### src/rtl/image_loader.sv
// image_loader: 8N1 UART receiver that writes a raw 8-bit pixel stream into the shared data memory.
// Define IMAGE_LOADER_CHECKSUM_EN to require a trailing XOR checksum byte after the image.
module image_loader #(
    parameter int          CLKS_PER_BIT = 434,
    parameter logic [31:0] BASE_ADDR    = 32'd0,
    parameter int          IMG_BYTES    = 65536
) (
    input  logic        clk,
    input  logic        reset,
    input  logic        rx,
    input  logic        start,
    input  logic        abort,
    output logic [31:0] mem_addr,
    output logic [31:0] mem_data,
    output logic        mem_we,
    output logic        busy,
    output logic        done,
    output logic        err
);
    localparam int            CW      = $clog2(CLKS_PER_BIT);
    localparam int            NW      = $clog2(IMG_BYTES + 1);
    localparam logic [CW-1:0] HALF_M1 = CW'(CLKS_PER_BIT / 2 - 1);
    localparam logic [CW-1:0] FULL_M1 = CW'(CLKS_PER_BIT - 1);
    localparam logic [NW-1:0] LAST_N  = NW'(IMG_BYTES - 1);

    typedef enum logic [1:0] {RX_IDLE, RX_START, RX_DATA, RX_STOP} rx_state_t;
    typedef enum logic [1:0] {
        L_IDLE,
        L_LOAD,
`ifdef IMAGE_LOADER_CHECKSUM_EN
        L_CHECK,
`endif
        L_FIN
    } load_state_t;

    logic          rx_meta, rx_sync, rx_prev;
    logic          fall;
    rx_state_t     rx_state, rx_next;
    logic [CW-1:0] cnt;
    logic [2:0]    bit_idx;
    logic [7:0]    shreg;
    logic          half_tick, bit_tick, byte_ok, frame_err;
    load_state_t   state, state_next;
    logic [NW-1:0] n;
    logic [7:0]    csum;

    // The synchronizer and edge history idle high so reset never looks like a start bit.
    always_ff @(posedge clk or negedge reset) begin
        if (!reset) begin
            rx_meta <= 1'b1;
            rx_sync <= 1'b1;
            rx_prev <= 1'b1;
        end else begin
            rx_meta <= rx;
            rx_sync <= rx_meta;
            rx_prev <= rx_sync;
        end
    end

    assign fall      = rx_prev & ~rx_sync;
    assign half_tick = (cnt == HALF_M1);
    assign bit_tick  = (cnt == FULL_M1);
    assign byte_ok   = busy && (rx_state == RX_STOP) && bit_tick && rx_sync;
    assign frame_err = busy && (rx_state == RX_STOP) && bit_tick && !rx_sync;

    always_ff @(posedge clk or negedge reset) begin
        if (!reset) begin
            rx_state <= RX_IDLE;
        end else begin
            rx_state <= rx_next;
        end
    end

    always_comb begin
        rx_next = rx_state;
        case (rx_state)
            RX_IDLE:  if (fall) rx_next = RX_START;
            RX_START: if (half_tick) rx_next = rx_sync ? RX_IDLE : RX_DATA;
            RX_DATA:  if (bit_tick && bit_idx == 3'd7) rx_next = RX_STOP;
            RX_STOP:  if (bit_tick) rx_next = RX_IDLE;
            default:  rx_next = RX_IDLE;
        endcase
        if (!busy) rx_next = RX_IDLE;
    end

    // Bit timer restarts on every state change so DATA/STOP samples land mid-bit.
    always_ff @(posedge clk or negedge reset) begin
        if (!reset) begin
            cnt     <= '0;
            bit_idx <= '0;
            shreg   <= '0;
        end else begin
            if (rx_state == RX_IDLE || rx_next != rx_state || bit_tick) cnt <= '0;
            else cnt <= cnt + 1'b1;
            if (rx_state == RX_START) bit_idx <= '0;
            if (rx_state == RX_DATA && bit_tick) begin
                shreg   <= {rx_sync, shreg[7:1]};
                bit_idx <= bit_idx + 3'd1;
            end
        end
    end

    always_ff @(posedge clk or negedge reset) begin
        if (!reset) begin
            state <= L_IDLE;
        end else begin
            state <= state_next;
        end
    end

    always_comb begin
        state_next = state;
        case (state)
            L_IDLE: if (start) state_next = L_LOAD;
            L_LOAD: begin
                if (abort || frame_err) state_next = L_IDLE;
`ifdef IMAGE_LOADER_CHECKSUM_EN
                else if (byte_ok && n == LAST_N) state_next = L_CHECK;
`else
                else if (byte_ok && n == LAST_N) state_next = L_FIN;
`endif
            end
`ifdef IMAGE_LOADER_CHECKSUM_EN
            L_CHECK: if (abort || byte_ok || frame_err) state_next = L_IDLE;
`endif
            L_FIN:   state_next = L_IDLE;
            default: state_next = L_IDLE;
        endcase
    end

    // Abort takes priority over a byte completing in the same cycle.
    always_ff @(posedge clk or negedge reset) begin
        if (!reset) begin
            mem_addr <= '0;
            mem_data <= '0;
            mem_we   <= 1'b0;
            busy     <= 1'b0;
            done     <= 1'b0;
            err      <= 1'b0;
            n        <= '0;
            csum     <= '0;
        end else begin
            mem_we <= 1'b0;
            case (state)
                L_IDLE: begin
                    if (start) begin
                        busy <= 1'b1;
                        done <= 1'b0;
                        err  <= 1'b0;
                        n    <= '0;
                        csum <= '0;
                    end
                end
                L_LOAD: begin
                    if (abort) begin
                        busy <= 1'b0;
                    end else if (frame_err) begin
                        err  <= 1'b1;
                        busy <= 1'b0;
                    end else if (byte_ok) begin
                        mem_we   <= 1'b1;
                        mem_addr <= BASE_ADDR + 32'(n);
                        mem_data <= {24'b0, shreg};
                        n        <= n + 1'b1;
                        csum     <= csum ^ shreg;
                    end
                end
`ifdef IMAGE_LOADER_CHECKSUM_EN
                L_CHECK: begin
                    if (abort) begin
                        busy <= 1'b0;
                    end else if (frame_err) begin
                        err  <= 1'b1;
                        busy <= 1'b0;
                    end else if (byte_ok) begin
                        if (shreg == csum) done <= 1'b1;
                        else err <= 1'b1;
                        busy <= 1'b0;
                    end
                end
`endif
                L_FIN: begin
                    done <= 1'b1;
                    busy <= 1'b0;
                end
                default: ;
            endcase
        end
    end

endmodule

### config.mk
export PLATFORM = asap7
export DESIGN_NAME = image_loader
export DESIGN_NICKNAME = d
export VERILOG_FILES = /design/src/rtl/image_loader.sv
export SDC_FILE = /design/constraint.sdc
export NUM_CORES = 1
export LEC_CHECK = 0
export ABC_AREA = 1
export BUFFER_PORTS_ARGS = -buffer_cell BUFx2_ASAP7_75t_R
export CAP_MARGIN = 15
export CORE_ASPECT_RATIO = 2
export CORE_MARGIN = 2.5
export CORE_UTILIZATION = 40
export CORNER = WC
export CTS_CLUSTER_SIZE = 12
export DETAILED_ROUTE_END_ITERATION = 8
export SLEW_MARGIN = 20
export SYNTH_ARGS = -nofsm -noshare
export SYNTH_HDL_FRONTEND = slang
export SYNTH_SLANG_ARGS = --single-unit
### constraint.sdc
# times in ps, capacitances in fF
create_clock -name clk -period 600 [get_ports clk]
set_input_delay 30 -clock clk [delete_from_list [all_inputs] [get_ports clk]]
set_output_delay 30 -clock clk [all_outputs]
set_load 2 [all_outputs]
==> results of run 1 <==
## path summary, 6_finish.rpt
check	endpoint	startpoint	slack [ps]
worst min register to register	rx_sync	rx_meta	68
min in group asynchronous	rx_state[0]	reset	15
worst max-delay path	n[14]	cnt[6]	55
max in group asynchronous	n[9]	reset	433
worst min-delay path	rx_meta	rx	13
worst max register to register	n[14]	cnt[6]	55
## power by group through the flow
stage | clock network (µW) | logic [µW] | registers (µW)
after global routing | 77.0 | 28.3 | 78.9
after CTS | 73.1 | 26.1 | 78.8
after detailed placement | 0 | 25.2 | 81.2
after floorplan | 0 | 25.1 | 79.9
after global placement | 0 | 25.1 | 81.2
final | 71.5 | 26.4 | 78.8
## area by class of cell
class                      count  area, µm²
tie                          112      4.899
clock inverter                 6     0.5103
sequential                    73      27.67
clock buffer                  10      1.094
timing repair buffer          52      3.922
tap                          128      3.732
multi-input combinational    237      25.14
inverter                      84      3.835
fill                         865      79.43
## per-layer routing
metal / share of wire / vias to the layer above / routed length, µm / global-route usage
M7: 0 / - / 0 / 0
M6: 0 / 0 / 0 / 0
M5: 0.036 / 0 / 43 / 0.01587
M4: 0.078 / 42 / 93 / 0.02239
M3: 0.56 / 146 / 659 / 0.1101
M2: 0.33 / 2027 / 391 / 0.08284
M1: - / 1479 / - / -
## logic make-up (layout without fill, tap and decap cells)
| group | Yosys count | in the layout |
|---|---|---|
| other | 2 | 112 |
| AO/OA/AOI/OAI | 82 | 82 |
| AND/OR/NAND/NOR | 140 | 140 |
| buffers and inverters | 136 | 152 |
| XOR/XNOR | 15 | 15 |
| flip-flops | 73 | 73 |
## per-stage QoR
stage	instances	hold slack [ps]	util
after floorplan	558	-12.84	-
after global placement	677	37.17	0.4562
after detailed placement	677	37.00	0.4562
after CTS	702	7.067	0.4713
after global routing	702	5.295	0.4713
final	702	12.50	0.4713
## worst register-to-register path: stages, from the launching register on
cell and delay [ps]:
DFFASRHQNx1 120, NAND2x1 49, NOR3x2 36, NAND2x2 32, NOR2x2 28, NAND2x2 46, NAND2x1 26, NAND2x1 69
BUFx6f 65, NAND2x1 26, OAI21x1 15
## placed cells by master (no fill, tap or decap)
| cell type | count |
|---|---|
| NAND3x1 | 5 |
| OR5x1 | 1 |
| BUFx8 | 1 |
| OA21x2 | 4 |
| INVx4 | 1 |
| TIELOx1 | 39 |
| OAI22x1 | 1 |
| NOR3x2 | 1 |
| AND3x1 | 8 |
| AND3x2 | 1 |
| NAND2x1 | 34 |
| AO21x2 | 17 |
| INVx5 | 3 |
| INVx3 | 5 |
| TIEHIx1 | 73 |
| OA211x2 | 2 |
| XOR2x2 | 12 |
| OAI21x1 | 25 |
| BUFx2 | 47 |
| NAND2x2 | 4 |
| AND2x2 | 6 |
| DFFASRHQNx1 | 73 |
| BUFx3 | 4 |
| AND4x1 | 3 |
| BUFx6f | 1 |
| XNOR2x2 | 3 |
| NOR2x2 | 2 |
| AO21x1 | 25 |
| OR3x1 | 5 |
| OR4x1 | 8 |
| INVx2 | 3 |
| NOR2x1 | 51 |
| NOR3x1 | 11 |
| BUFx4 | 9 |
| INVx1 | 78 |
| AOI21x1 | 8 |
## flip-flops by register name (all words and copies together) (netlist names), 2 cells and up
name,count
bit_idx,3
cnt,9
mem_addr,17
mem_data,8
n,17
rx_state,2
shreg,8
state,2
## repair_timing
action | 4_1_cts | 5_1_grt
endpoints found under the setup margin | 0 | 0
hold buffers | 9 | 0
resized for setup | 0 | 0
endpoints found under the hold margin | 44 | 0
==> results.toml, run 1 <==
[place]
dpl_cell_area_um2 = 68.54
place_ws_ps = 63.06
hpwl_um = 951.3
numPortBuffers = 33
routabilityCongestion = 0.5368

[setup_path]
start_kind = "flop"
cp_top_family = "simple AND/OR/NAND/NOR gates"
critical_path_class = "reg2reg"
cp-end-kind = "flop"
critPathBufInv = 1
slowest_delay_ps = 120
cp_slowest_cell = "DFFASRHQNx1"
crit_cells = 10
worst_ep_required_time_ps = 661
cp_data_arrival_time_ps = 606
cpMostUsedCell = "NAND2x1"
crit_chain = "NAND2x1 -> NOR3x2 -> NAND2x2 -> NOR2x2 -> NAND2x2 -> NAND2x1 -> NAND2x1 -> BUFx6f -> NAND2x1 -> OAI21x1"
path_max_fanout = 14
worst-r2r-cell-count = 10

[logic_synthesis]
synthFlopType = "DFFASRHQNx1"
synth-simple-area-share = 0.2314
synth_xor_area_frac = 0.03928
synth_comb_area_leader = "simple AND/OR/NAND/NOR gates"
synth_seq_area_share = 0.4518
synth_area_per_cell_um2 = 0.1367
async_reset_ff_frac = 1.000
synth_most_common_cell = "INVx1"
synth_top_cell_by_area = "DFFASRHQNx1"
synth_commonest_cells = "INVx1 (78), DFFASRHQNx1 (73), NOR2x1 (51), BUFx2 (44), NAND2x1 (34)"
synth_fa_ha_area_frac = 0
ys_top_cells_by_area = "DFFASRHQNx1 (45%), NOR2x1 (7.3%), INVx1 (5.6%), BUFx2 (5.2%), NAND2x1 (4.9%)"
ys_ff_latch = 73
synth-warning-count = 1
synth_compound_area_frac = 0.1397
syn_inst = 448
synth_top_area_frac = 0.4518
synth_cell_types = 35
synth_area_um2 = 61.25

[worst_hold_path]
hold_depth = 4
min_path_type = "in2reg"

[run]
maxCapViolCount = 0

[layout]
antennaDiodeCount = 0
nets = 574
design_area_um2 = 70.80
drive_gt1_frac = 0.2195
syn_to_final_growth_pct = 15.59

[timing]
finalSetupTns_ps = 0
fin_skew_ps = 7.264
fmax_ghz = 1.836
finalCriticalPeriod_ps = 544.7
drv_slew = 0
rsz0062_at_grt = "no"
fin_ws_ps = 55.26
relSlewSlack = 0.3655
setup_viol = 0
finalHoldViolCount = 0
worstMarginPinSlew_ps = 203.1
fin_crit_sh = 0.9079

[detailed_routing]
drt_wl_total_um = 1187
drc = 0
wire_per_inst_um = 1.691
firstDrtPassIters = 2
drtIter0Drc = 97
final_antenna_net_count = 0
via_per_inst = 5.262
vias = 3694

[power]
p_switching_uw = 64.59
p_leak_uw = 0.6945
seq_power_share = 0.446
max-vdd-ir-drop_mv = 0.9846
clockPowerShare = 0.405
intPower_uw = 111.5
p_per_area_mw_per_mm2 = 2496
p_total_uw = 176.8
switching_share = 0.3655
power_frac_comb = 0.150

[clocking]
path_clk_slew_ps = 37
worstSkewPairLatency_ps = 94
cts_tree = "built"
post-cts-setup-buffers = 0
root_buffer = "BUFx4"
cts.sinks = 73
clockBufferDepth = 2
cts_buffers = 9
htreeDepth = 3

[floorplanning]
dieArea_um2 = 309.4
fp.coreArea_um2 = 150.2
die_y_um = 22.50
ios = 73
die_w_um = 13.75
fp-row-count = 64
initial_core_util = 0.4077

[grt]
grt_pass1_wl_um = 1916
track_usage = 0.04801
grt-ovfl-total = 0
grt_pass1_vias = 3659
grt_max_degree = 25

[outcome]
status = "completed"
Note: power is estimated with default switching activity, not from simulation.
==> inputs of run 2 (changes only) <==
Settings changed: CORE_ASPECT_RATIO 2 to 0.9.
==> run 2 against run 1 <==
  * Cell count shrank 6.6%
  * Sequential share of layout area grew 0.68 points
  * Die area shrank 2.4%
  * Worst hold slack lost 0.095 ps
  * Routed wire length shrank 3.5%
  * Fmax grew 4.7%
  * Non-clock buffer count shrank 2
  * Power grew 2.8%
  * Critical path type unchanged
  * Largest power group unchanged
==> results.toml, run 2 (synthesized netlist as in run 1, its figures left out) <==
[outcome]
status = "completed"

[power]
power_frac_comb = 0.145
p_total_uw = 181.7
p_per_area_mw_per_mm2 = 2611
p_switching_uw = 64.61
intPower_uw = 116.4
seq_power_share = 0.431
clockPowerShare = 0.424
switching_share = 0.3556
max-vdd-ir-drop_mv = 1.260
p_leak_uw = 0.6989

[clocking]
cts_buffers = 9
post-cts-setup-buffers = 0
root_buffer = "BUFx4"
clockBufferDepth = 2
worstSkewPairLatency_ps = 94
cts_tree = "built"
path_clk_slew_ps = 36
cts.sinks = 73
htreeDepth = 3

[setup_path]
cp_data_arrival_time_ps = 585
worst_ep_required_time_ps = 665
start_kind = "flop"
path_max_fanout = 19
critical_path_class = "reg2reg"
cp-end-kind = "flop"

[floorplanning]
initial_core_util = 0.4168
fp-row-count = 42
die_y_um = 16.74
dieArea_um2 = 302.0
fp.coreArea_um2 = 147.0
ios = 73
die_w_um = 18.04

[detailed_routing]
drc = 0
drtIter0Drc = 59
drt_wl_total_um = 1145
wire_per_inst_um = 1.745
via_per_inst = 5.691
vias = 3733
final_antenna_net_count = 0
firstDrtPassIters = 2

[layout]
antennaDiodeCount = 0
nets = 572
post-route-util = 0.4735
largest_registers = "mem_addr x17, n x17, cnt x9"
design_area_um2 = 69.59
syn_to_final_growth_pct = 13.61
mostFrequentLayoutCells = "INVx1 (78), DFFASRHQNx1 (73), TIEHIx1 (73)"
drive_gt1_frac = 0.2168
layout_commonest_cell = "INVx1"
fillCellCount = 782

[timing]
relSlewSlack = 0.3061
finalHoldViolCount = 0
finalCriticalPeriod_ps = 520.3
fmax_ghz = 1.922
rsz0062_at_grt = "no"
setup_viol = 0
drv_slew = 0
worstMarginPinSlew_ps = 222.1
fin_skew_ps = 6.491
fin_crit_sh = 0.8671
finalSetupTns_ps = 0

[grt]
grt_pass1_vias = 3582
grt-ovfl-total = 0
grt_pass1_wl_um = 1863
track_usage = 0.04761
grt_max_degree = 33

[worst_hold_path]
min_path_type = "in2reg"

[place]
routabilityCongestion = 0.5216
dpl_cell_area_um2 = 67.11
numPortBuffers = 33
hpwl_um = 860.3

[run]
maxCapViolCount = 0
-- run 2: cell count changes in the layout (fill, tap and decap cells not counted), sizes merged --
cell,delta
INV,-1
BUF,-1
-- run 2: area by class of cell --
type | count | area, µm² | share of cell area
clock buffers | 11 | 1.298 | 0.01865
clock inverters | 5 | 0.4520 | 0.006495
inverters | 84 | 3.835 | 0.05510
multi-input cells | 237 | 25.14 | 0.3612
flip-flops and latches | 73 | 27.67 | 0.3977
well taps | 84 | 2.449 | 0.03520
tie cells | 112 | 4.899 | 0.07040
repair buffers | 50 | 3.849 | 0.05531
-- run 2: through the flow --
step | setup slack, ps | instances | hold slack (ps)
after floorplan | 124.8 | 558 | -12.84
after global placement | 94.11 | 630 | 37.34
after detailed placement | 85.79 | 630 | 37.23
after CTS | 81.75 | 656 | 8.033
after global routing | 53.21 | 656 | 7.387
final | 79.72 | 656 | 12.41
-- run 2: power by group through the flow --
stage	logic, µW	registers (µW)	clock network [µW]
after floorplan	25.1	79.9	0
after global placement	25.1	80.7	0
after detailed placement	25.2	80.7	0
after CTS	26.2	78.4	78.7
after global routing	28.6	78.5	82.0
final	26.3	78.4	77.0
-- run 2: timing repair --
item / 4_1_cts / 5_1_grt
resized for setup: 0 / 0
hold buffers: 10 / 0
hold endpoints to repair: 37 / 0
-- run 2: path summary, 6_finish.rpt --
| check | from | end | slack [ps] | cells after the start |
|---|---|---|---|---|
| worst max-delay path | cnt[0] | mem_addr[8] | 80 | 10 |
| worst min-delay path | rx | rx_meta | 12 | 4 |
| worst max register to register | cnt[0] | mem_addr[8] | 80 | 10 |
| worst min register to register | rx_meta | rx_sync | 68 | 1 |
| max in group asynchronous | reset | rx_state[0] | 466 | 5 |
| min in group asynchronous | reset | rx_prev | 25 | 5 |
-- run 2: critical path, cell delays in order, from the launching register on --
cell and delay [ps]:
DFFASRHQNx1 125, INVx3 30, NAND2x2 28, NOR3x2 27, NAND2x2 32, NOR2x2 27
NAND2x2 44, NOR2x2 63, BUFx6f 58, NOR2x1 20, AO21x2 27
-- run 2: routing by layer --
layer	GRT usage	routed length, µm
M5	0.01971	39
M3	0.08217	495
M2	0.1107	482
M6	0	0
M4	0.02253	127
M7	0	0
